`src/rtl/mips_pipeline_mem_access_pkg.sv`:
```
// rtl/mips_pipeline_mem_access_pkg.sv - shared size codes, FSM encoding and bus widths
package mips_pipeline_mem_access_pkg;

  localparam int BUS_ADDR_W = 32;
  localparam int BUS_DATA_W = 32;
  localparam int BUS_BE_W   = 4;

  localparam logic [1:0] SIZE_BYTE = 2'd0;
  localparam logic [1:0] SIZE_HALF = 2'd1;
  localparam logic [1:0] SIZE_WORD = 2'd2;

  typedef enum logic [1:0] {
    ST_IDLE = 2'd0,
    ST_REQ  = 2'd1,
    ST_DONE = 2'd2
  } state_t;

  // Size code 3 is illegal and always reported as a fault.
  function automatic logic is_misaligned(input logic [1:0] size, input logic [1:0] lo);
    logic bad;
    case (size)
      SIZE_BYTE: bad = 1'b0;
      SIZE_HALF: bad = lo[0];
      SIZE_WORD: bad = |lo;
      default:   bad = 1'b1;
    endcase
    return bad;
  endfunction

endpackage

```
`src/rtl/mips_mem_lane.sv`:
```
// rtl/mips_mem_lane.sv - big-endian byte-lane steering for stores and load extraction/extension
module mips_mem_lane
  import mips_pipeline_mem_access_pkg::*;
(
  input  logic [1:0]            addr_lo,
  input  logic [1:0]            size,
  input  logic                  is_signed,
  input  logic [BUS_DATA_W-1:0] store_data,
  input  logic [BUS_DATA_W-1:0] rd_data,
  output logic [BUS_BE_W-1:0]   byte_en,
  output logic [BUS_DATA_W-1:0] wr_data,
  output logic [BUS_DATA_W-1:0] load_data
);

  logic [7:0]  sel_byte;
  logic [15:0] sel_half;

  // Offset k lives on lane 3-k, so offset 0 is the most significant byte.
  always_comb begin
    case (addr_lo)
      2'd0:    sel_byte = rd_data[31:24];
      2'd1:    sel_byte = rd_data[23:16];
      2'd2:    sel_byte = rd_data[15:8];
      default: sel_byte = rd_data[7:0];
    endcase
    sel_half = addr_lo[1] ? rd_data[15:0] : rd_data[31:16];
  end

  always_comb begin
    byte_en   = '0;
    wr_data   = '0;
    load_data = '0;
    case (size)
      SIZE_BYTE: begin
        byte_en   = 4'b1000 >> addr_lo;
        wr_data   = {4{store_data[7:0]}};
        load_data = {{24{is_signed & sel_byte[7]}}, sel_byte};
      end
      SIZE_HALF: begin
        byte_en   = addr_lo[1] ? 4'b0011 : 4'b1100;
        wr_data   = {2{store_data[15:0]}};
        load_data = {{16{is_signed & sel_half[15]}}, sel_half};
      end
      SIZE_WORD: begin
        byte_en   = 4'b1111;
        wr_data   = store_data;
        load_data = rd_data;
      end
      default: ;
    endcase
  end

endmodule

```
`src/rtl/mips_pipeline_mem_access.sv`:
```
// rtl/mips_pipeline_mem_access.sv - MEM stage: one req/ack bus transaction per load/store, stalls while pending
module mips_pipeline_mem_access
  import mips_pipeline_mem_access_pkg::*;
(
  input  logic                  clock,
  input  logic                  reset,
  input  logic                  exValid,
  input  logic                  memRead,
  input  logic                  memWrite,
  input  logic [1:0]            memSize,
  input  logic                  memSigned,
  input  logic [BUS_ADDR_W-1:0] address,
  input  logic [BUS_DATA_W-1:0] storeData,
  output logic                  busReq,
  output logic                  busWe,
  output logic [BUS_ADDR_W-1:0] busAddr,
  output logic [BUS_BE_W-1:0]   busByteEn,
  output logic [BUS_DATA_W-1:0] busWData,
  input  logic                  busAck,
  input  logic [BUS_DATA_W-1:0] busRData,
  output logic [BUS_DATA_W-1:0] memOut,
  output logic                  stall,
  output logic                  fault
);

  state_t state, state_nxt;

  logic access;
  logic misalign;
  logic in_idle;

  logic [1:0] req_lo;
  logic [1:0] req_size;
  logic       req_signed;
  logic       req_write;

  logic [1:0]            lane_lo;
  logic [1:0]            lane_size;
  logic                  lane_signed;
  logic [BUS_BE_W-1:0]   lane_be;
  logic [BUS_DATA_W-1:0] lane_wd;
  logic [BUS_DATA_W-1:0] lane_ld;

  assign access   = exValid & (memRead | memWrite);
  assign misalign = is_misaligned(memSize, address[1:0]);
  assign in_idle  = (state == ST_IDLE);
  assign stall    = access & ~misalign & (state != ST_DONE);

  // Live fields steer store lanes at capture; captured fields steer load extraction.
  assign lane_lo     = in_idle ? address[1:0] : req_lo;
  assign lane_size   = in_idle ? memSize      : req_size;
  assign lane_signed = in_idle ? memSigned    : req_signed;

  mips_mem_lane u_lane (
    .addr_lo    (lane_lo),
    .size       (lane_size),
    .is_signed  (lane_signed),
    .store_data (storeData),
    .rd_data    (busRData),
    .byte_en    (lane_be),
    .wr_data    (lane_wd),
    .load_data  (lane_ld)
  );

  always_comb begin
    state_nxt = state;
    case (state)
      ST_IDLE: if (access && !misalign) state_nxt = ST_REQ;
      ST_REQ:  if (busAck) state_nxt = ST_DONE;
      ST_DONE: state_nxt = ST_IDLE;
      default: state_nxt = ST_IDLE;
    endcase
  end

  always_ff @(posedge clock or posedge reset) begin
    if (reset) begin
      state      <= ST_IDLE;
      busReq     <= 1'b0;
      busWe      <= 1'b0;
      busAddr    <= '0;
      busByteEn  <= '0;
      busWData   <= '0;
      memOut     <= '0;
      fault      <= 1'b0;
      req_lo     <= '0;
      req_size   <= '0;
      req_signed <= 1'b0;
      req_write  <= 1'b0;
    end else begin
      state <= state_nxt;
      fault <= 1'b0;
      case (state)
        ST_IDLE: begin
          if (access) begin
            if (misalign) begin
              fault <= 1'b1;
            end else begin
              busReq     <= 1'b1;
              busWe      <= memWrite;
              busAddr    <= {address[BUS_ADDR_W-1:2], 2'b00};
              busByteEn  <= memWrite ? lane_be : 4'b1111;
              busWData   <= memWrite ? lane_wd : '0;
              req_lo     <= address[1:0];
              req_size   <= memSize;
              req_signed <= memSigned;
              req_write  <= memWrite;
            end
          end
        end
        ST_REQ: begin
          if (busAck) begin
            busReq <= 1'b0;
            busWe  <= 1'b0;
            memOut <= req_write ? '0 : lane_ld;
          end
        end
        default: ;
      endcase
    end
  end

endmodule

```
`config.mk`:
```
export PLATFORM = asap7
export DESIGN_NAME = mips_pipeline_mem_access
export DESIGN_NICKNAME = d
export VERILOG_FILES = /design/src/rtl/mips_pipeline_mem_access_pkg.sv /design/src/rtl/mips_mem_lane.sv /design/src/rtl/mips_pipeline_mem_access.sv
export SDC_FILE = /design/constraint.sdc
export NUM_CORES = 1
export LEC_CHECK = 0
export ABC_AREA = 1
export BUFFER_PORTS_ARGS = -buffer_cell BUFx3_ASAP7_75t_R
export CAP_MARGIN = 20
export CELL_PAD_IN_SITES_DETAIL_PLACEMENT = 0
export CELL_PAD_IN_SITES_GLOBAL_PLACEMENT = 1
export CORE_MARGIN = 1
export CORE_UTILIZATION = 38
export CORNER = WC
export CTS_CLUSTER_SIZE = 20
export DETAILED_ROUTE_END_ITERATION = 16
export GPL_TIMING_DRIVEN = 0
export PLACE_DENSITY = 0.84
export REMOVE_ABC_BUFFERS = 1
export SYNTH_ARGS = -nofsm -noshare
export SYNTH_HDL_FRONTEND = slang
export SYNTH_SLANG_ARGS = --single-unit
```
`constraint.sdc`:
```
# times in ps, capacitances in fF
create_clock -name clock -period 510 [get_ports clock]
set_input_delay 51 -clock clock [delete_from_list [all_inputs] [get_ports clock]]
set_output_delay 51 -clock clock [all_outputs]
set_load 1 [all_outputs]
```
==> results.txt, run 1 <==
initial core utilization -> 0.383
Pleak -> 1530 nW
worst-margin pin slew -> 195 ps
CTS max path bufs -> 2
vias in the first global route -> 7622
Crit. End Element -> flop
DR WL/cell -> 1.90 um
Worst Skew -> 8.42 ps
WL M4 -> 177 um
XOR/XNOR Fraction of Synth Area -> 0.00170
cell taking the most area after synthesis -> DFFASRHQNx1
#FFs+latches synth -> 109
Total Power -> 843 uW
GRT Residual Overflow -> 0
sequential fraction of the synthesis area -> 0.438
Port Buffers -> 206
ratio of cells with drive above 1 in the final layout -> 0.405
top cells by area, synth -> DFFASRHQNx1 (44%), AO21x1 (8.1%), OAI21x1 (7.5%), INVx1 (6.6%), AND3x1 (5.0%)
Cell variety after synth -> 32
DRC -> 0
max capacitance violation total -> 0
Pwr Density -> 6160 nW/um^2
DP Wirelength -> 1770 um
maximum VDD drop -> 2.52 mV
max-slew violations -> 0
RSZ-0062 raised after global routing -> yes
CP max FO -> 8
Multi-input gate area -> 42.9 sq um
area share of fa/ha/maj cells after synthesis -> 0
Slew HR -> 0.391
clk sinks -> 109
antenna viol nets, final -> 0
HP Class -> in -> reg
fin crit share -> 0.989
core box area -> 246 sq um
crit path kind -> reg -> reg
FF/Latch Area -> 41.3 sq um
standard-cell row count -> 58
GRT Total Usage -> 0.0932
Final Hold Vio Count -> 0
CTS tree -> done
syn_area_per_cell -> 0.135 sq um
outcome -> finished clean
Fmax achieved -> 1980 MHz
clock buffer count from CTS -> 9
Worst Path Arrival -> 579 ps
Diodes inserted -> 0
fill count -> 1334
Req. time, crit path -> 585 ps
Compound-Gate Fraction of Synth Area -> 0.262
Area Growth Syn to Fin -> 45.2%
boundary pin count -> 209
post-layout util -> 0.556
DIE WIDTH -> 17.7 um
startpoint types -> flop
Synthesis Warnings -> 1
CTS H-tree lvls -> 3
main combinational cell family by area after synthesis -> compound AO/OA/AOI/OAI gates
worst-skew pair later-pin latency -> 101 ps
clk slew on worst S/H paths -> 53 ps
first-pass GRT wire length -> 3820 um
# nets final -> 1259
final setup violation count -> 0
Root Driver -> BUFx4
Die ar. -> 315 sq um
final WL -> 2430 um
largest net degree at the start of global routing -> 38
DIE HEIGHT -> 17.7 um
Yosys top cell area share -> 0.438
top_reg_cell synth -> DFFASRHQNx1
Placer Congestion -> 0.531
wl on M2 -> 894 um
Simple-Gate Fraction of Synth Area -> 0.182
vias post-DR -> 7920
DRT iter0 DRCs -> 172
vias per std cell -> 6.21
area of the mapped netlist -> 94.2 sq um
Tmin final -> 504 ps
M3 WL post-DR -> 1240 um
drt pass-1 iters -> 4
asr flop ratio synth -> 1.00
Synth Instances -> 697
final cells by class:
class | instances | share of cell area
Multi-Input combinational cell | 395 | 0.314
Inverter | 146 | 0.0509
Tie cell | 111 | 0.0355
Tap cell | 116 | 0.0247
Sequential cell | 109 | 0.302
Clock inverter | 6 | 0.0115
Timing Repair Buffer | 382 | 0.254
Clock buffer | 10 | 0.00820
cell usage after synthesis (2+ instances only):
cell type and number:
AND2x2 9, AND3x1 54, AO21x1 87, AO22x1 33, AOI21x1 18, AOI22x1 3, BUFx10 3, BUFx2 34
BUFx3 2, BUFx4f 2, BUFx6f 4, DFFASRHQNx1 109, INVx1 142, INVx2 2, NAND2x1 30, NAND2x2 31
NAND3x1 3, NOR2x1 30, NOR2x2 2, NOR3x1 2, OA21x2 6, OAI21x1 61, OAI22x1 16, OR3x1 6
metrics by stage:
stage          hold WS (ps)  TNS, ps  area (sq um)  std cells  setup WS [ps]
6_report               3.10        0           137       1275           5.55
5_1_grt              0.0374     -187           137       1275          -12.5
4_1_cts               0.192    -2.28           134       1246          -1.39
3_5_place_dp           69.7   -17091           121       1110           -277
3_3_place_gp           82.7   -81113           116       1082           -781
2_1_floorplan          60.4   -37938          94.7        760           -487
path summary, 6_finish.rpt:
path,startpoint,to,slack [ps],cells past startpoint
worst max-delay path,state[1]$_DFFE_PP0P_,memOut[1]$_DFFE_PP0P_,6,12
worst min-delay path,busRData[11],memOut[11]$_DFFE_PP0P_,3,5
worst max register to register,state[1]$_DFFE_PP0P_,memOut[1]$_DFFE_PP0P_,6,12
worst min register to register,busWData[27]$_DFFE_PP0P_,busWData[27]$_DFFE_PP0P_,82,1
max in group asynchronous,reset,req_lo[1]$_DFFE_PP0P_,397,5
min in group asynchronous,reset,memOut[5]$_DFFE_PP0P_,6,4
worst max-delay path, stage by stage, from the launching register on:
cell and delay [ps]:
DFFASRHQNx1 124, BUFx6f 48, AOI21x1 25, AOI21x1 31, BUFx6f 37, BUFx12f 26, NOR2x2 25, AOI21x1 27
BUFx6f 34, BUFx12f 27, AOI21x1 20, OAI21x1 24, NAND2x2 23
timing repair:
action                                  CTS  global route
resized for setup                        32            18
setup buffers                            30            24
hold endpoints to repair                 90             6
endpoints found under the setup margin  107            45
cloned                                    1             0
pin swaps                                17            25
hold buffers                             89             6
metal layers:
metal | track usage | part of all wire | vias up
M1 | - | - | 3047
M2 | 0.207 | 0.37 | 4247
M3 | 0.193 | 0.51 | 473
M4 | 0.0213 | 0.073 | 151
M5 | 0.0336 | 0.049 | 2
M6 | 0 | 0 | 0
M7 | 0 | 0 | -
sequential cells by signal, summed over array words and instances (netlist names):
register / count
state: 2
req_write: 1
busWData: 32
busReq: 1
busWe: 1
req_lo: 2
req_size: 2
fault: 1
busByteEn: 4
busAddr: 30
req_signed: 1
memOut: 32
cells by family (layout without fill, tap and decap cells):
family          Yosys count  after routing
compound gates          225            225
buf+inv                 192            544
simple gates            168            169
flops                   109            109
other cells               2            111
xor+xnor                  1              1
power breakdown:
part	internal, mW	leakage (nW)	switching [mW]	total, mW
Sequential	0.259	238	0.0304	0.290
Clock	0.0408	34.0	0.0780	0.119
Combinational	0.229	1260	0.204	0.434
Total	0.529	1530	0.312	0.843
layout by cell type, fill, tap and decap left out, types with 24 or more instances in the layout:
| master | Yosys | layout |
|---|---|---|
| AND3x1 | 54 | 53 |
| AO21x1 | 87 | 87 |
| AO22x1 | 33 | 33 |
| BUFx2 | 34 | 128 |
| BUFx3 | 2 | 217 |
| BUFx6f | 4 | 29 |
| DFFASRHQNx1 | 109 | 109 |
| INVx1 | 142 | 138 |
| NAND2x1 | 30 | 24 |
| NAND2x2 | 31 | 37 |
| NOR2x1 | 30 | 26 |
| OAI21x1 | 61 | 61 |
| TIEHIx1 | 1 | 109 |
No activity file was read; power rests on OpenSTA's default activity.
==> run 2: changes to the inputs <==
Settings changed: ABC_AREA 1 to unset, CORE_UTILIZATION 38 to 37.
==> run 2 against run 1 <==
Against the previous run: the run now ends with negative setup slack unresolved; total power down 14%; clock power down 8%; area after synthesis down 12%; critical path type unchanged; largest cell class is now flip-flops and latches; clock skew up 0.65 ps; sequential share of layout area up 4.3 points; via count down 9.0%.
==> results.txt, run 2 <==
max-slew violations -> 0 (unchanged)
Fmax achieved -> 1940 MHz (was 1980 MHz)
fin area -> 120 sq um (was 137 sq um)
Req. time, crit path -> 604 ps (was 585 ps)
clock buffer count from CTS -> 9 (unchanged)
first-pass GRT wire length -> 3450 um (was 3820 um)
max capacitance violation total -> 0 (unchanged)
Crit. End Element -> flop (unchanged)
GRT Residual Overflow -> 0 (unchanged)
Placer Congestion -> 0.544 (was 0.531)
DIE HEIGHT -> 16.9 um (was 17.7 um)
most frequent cells in the layout -> BUFx3 (211), INVx1 (120), DFFASRHQNx1 (109), TIEHIx1 (109), BUFx2 (98) (was BUFx3 (217), INVx1 (138), BUFx2 (128), DFFASRHQNx1 (109), TIEHIx1 (109))
ratio of cells with drive above 1 in the final layout -> 0.478 (was 0.405)
Tmin final -> 515 ps (was 504 ps)
biggest regs -> busWData x32, memOut x32, busAddr x30 (unchanged)
CTS tree -> done (unchanged)
DIE WIDTH -> 16.9 um (was 17.7 um)
GR Util M4 -> 0.0331 (was 0.0213)
Post-DP Area -> 108 sq um (was 121 sq um)
crit path kind -> reg -> reg (unchanged)
Yosys top cell area share -> 0.500 (was 0.438)
top cells by area, synth -> DFFASRHQNx1 (50%), AO22x1 (10%), INVx1 (6.4%), OA21x2 (5.3%), OR2x2 (3.5%) (was DFFASRHQNx1 (44%), AO21x1 (8.1%), OAI21x1 (7.5%), INVx1 (6.6%), AND3x1 (5.0%))
Port Buffers -> 206 (unchanged)
# nets final -> 1092 (was 1259)
Multi-input gate area -> 34.4 sq um (was 42.9 sq um)
Cell variety after synth -> 31 (was 32)
final setup violation count -> 8 (was 0)
Final Hold Vio Count -> 0 (unchanged)
worst-skew pair later-pin latency -> 99 ps (was 101 ps)
final setup margin -> -5.48 ps (was 5.55 ps)
core box area -> 221 sq um (was 246 sq um)
worst reg2reg path depth -> 7 (was 12)
maximum VDD drop -> 1.80 mV (was 2.52 mV)
asr flop ratio synth -> 1.00 (unchanged)
M3 usage -> 0.191 (was 0.193)
vias in the first global route -> 6767 (was 7622)
outcome -> finished with violations (was finished clean)
failing checks -> negative setup slack
layer with the highest usage -> M2 (unchanged)
FF-to-FF End -> memOut[31]$_DFFE_PP0P_ (was memOut[1]$_DFFE_PP0P_)
standard-cell row count -> 55 (was 58)
worst-margin pin slew -> 146 ps (was 195 ps)
boundary pin count -> 209 (unchanged)
fill count -> 1150 (was 1334)
vias post-DR -> 7211 (was 7920)
M2 usage -> 0.207 (about the same)
DRT iter0 DRCs -> 201 (was 172)
fin crit share -> 1.01 (was 0.989)
Slew HR -> 0.545 (was 0.391)
initial core utilization -> 0.373 (was 0.383)
largest net degree at the start of global routing -> 39 (was 38)
worst r2r src -> state[1]$_DFFE_PP0P_ (unchanged)
fin cells -> 1101 (was 1275)
Synthesis Warnings -> 1 (unchanged)
most common cell after layout, fill and taps aside -> BUFx3 (unchanged)
HP Class -> in -> reg (unchanged)
antenna viol nets, final -> 0 (unchanged)
top_reg_cell synth -> DFFASRHQNx1 (unchanged)
area of the mapped netlist -> 82.6 sq um (was 94.2 sq um)
Root Driver -> BUFx4 (unchanged)
post-layout util -> 0.541 (was 0.556)
clk sinks -> 109 (unchanged)
sequential fraction of the synthesis area -> 0.500 (was 0.438)
CTS max path bufs -> 2 (unchanged)
DR WL/cell -> 2.08 um (was 1.90 um)
FF/Latch Area -> 41.3 sq um (unchanged)
clk slew on worst S/H paths -> 49 ps (was 53 ps)
flop2flop setup slack -> -5 ps (was 6 ps)
GRT Total Usage -> 0.0949 (was 0.0932)
Die ar. -> 287 sq um (was 315 sq um)
startpoint types -> flop (unchanged)
post-placement cell count -> 973 (was 1110)
syn_area_per_cell -> 0.145 sq um (was 0.135 sq um)
#FFs+latches synth -> 109 (unchanged)
RSZ-0062 raised after global routing -> yes (unchanged)
CP max FO -> 8 (unchanged)
most frequent cell after synthesis -> INVx1 (unchanged)
drt pass-1 iters -> 4 (unchanged)
Hold Path Depth -> 4 (was 5)
synth cell count leaders -> INVx1 (121), DFFASRHQNx1 (109), AO22x1 (64) (was INVx1 (142), DFFASRHQNx1 (109), AO21x1 (87))
DRC -> 0 (unchanged)
Pwr Density -> 6040 nW/um^2 (was 6160 nW/um^2)
cell taking the most area after synthesis -> DFFASRHQNx1 (unchanged)
final WL -> 2290 um (was 2430 um)
vias per std cell -> 6.55 (was 6.21)
Diodes inserted -> 0 (unchanged)
Worst Skew -> 9.07 ps (was 8.42 ps)
HP Start -> memSize[0] (was busRData[11])
Hold Path End -> req_size[0]$_DFFE_PP0P_ (was memOut[11]$_DFFE_PP0P_)
DP Wirelength -> 1620 um (was 1770 um)
Area Growth Syn to Fin -> 44.9% (was 45.2%)
Synth Instances -> 571 (was 697)
CTS H-tree lvls -> 3 (unchanged)
Pleak -> 1280 nW (was 1530 nW)
Worst Path Arrival -> 610 ps (was 579 ps)
## run 2: cell count changes after synthesis, moves of 17 or more
cell | before | now
AOI21x1 | 18 | 1
NAND2x2 | 31 | 1
AO221x2 | 0 | 18
AO22x1 | 33 | 64
NOR2x1 | 30 | 9
AND3x1 | 54 | 28
AO21x1 | 87 | 22
OR2x2 | 0 | 33
OA21x2 | 6 | 43
INVx1 | 142 | 121
OAI21x1 | 61 | 1
## run 2: repair_timing
item | 4_1_cts | 5_1_grt
setup endpoints to repair | 99 | 53
resized for setup | 16 | 14
cloned | 4 | 1
pin swaps | 8 | 9
setup buffers | 16 | 6
hold endpoints to repair | 154 | 4
hold buffers | 82 | 4
## run 2: worst max path at each step
stage / depth (start not counted) / endpoint / start / slack (ps)
floorplan: 4 / busByteEn[2]$_DFFE_PP0P_ / state[0]$_DFFE_PP0P_ / -110
global placement: 4 / busAddr[13]$_DFFE_PP0P_ / state[1]$_DFFE_PP0P_ / -266
detailed placement: 6 / memOut[1]$_DFFE_PP0P_ / state[1]$_DFFE_PP0P_ / -133
CTS: 7 / memOut[31]$_DFFE_PP0P_ / state[1]$_DFFE_PP0P_ / -11
global route: 7 / memOut[22]$_DFFE_PP0P_ / state[1]$_DFFE_PP0P_ / -17
finish: 7 / memOut[31]$_DFFE_PP0P_ / state[1]$_DFFE_PP0P_ / -5
## run 2: cells by family after synthesis
group / after synthesis / synth area share
compound gates: 179 / 0.265
buf+inv: 159 / 0.101
flops: 109 / 0.500
other cells: 2 / 0.00106
simple gates: 122 / 0.132
## run 2: layout make-up
| class | instances | share of cell area |
|---|---|---|
| clock buffer | 11 | 0.0111 |
| clock inverter | 4 | 0.00304 |
| inverter | 122 | 0.0451 |
| multi-input combinational | 306 | 0.287 |
| sequential | 109 | 0.345 |
| tap | 110 | 0.0268 |
| tie | 111 | 0.0406 |
| timing repair buffer | 328 | 0.241 |
## run 2: power breakdown
group	internal [mW]	switching, mW	leakage (nW)
Clock	0.0416	0.0670	29.3
Sequential	0.255	0.0213	246
Combinational	0.190	0.147	1010
Total	0.487	0.235	1280
## run 2: worst max-delay path: stages (launching register included)
cell	delay (ps)
DFFASRHQNx1	128
BUFx3	50
AND2x4	38
AND3x1	27
OR4x1	70
OA211x2	63
OA211x2	70
AO221x2	62
## run 2: metal layers
metal  vias to the layer above  wire length (um)
M7                           -                 0
M6                           0                 0
M5                           0               126
M4                         129               259
M3                         490              1080
M2                        3920               825
M1                        2672                 -
## run 2: stage by stage
| stage | total power [mW] | setup TNS, ps | worst slack (ps) | hold WS, ps |
|---|---|---|---|---|
| 3_5_place_dp | 0.595 | -7969 | -133 | 63.8 |
| 4_1_cts | 0.720 | -95.4 | -11.0 | 0.112 |
| 3_3_place_gp | 0.590 | -48049 | -266 | 84.1 |
| 6_report | 0.724 | -25.8 | -5.48 | 7.18 |
| 2_1_floorplan | 0.459 | -13044 | -110 | 60.4 |
| 5_1_grt | 0.751 | -169 | -17.1 | 1.09 |
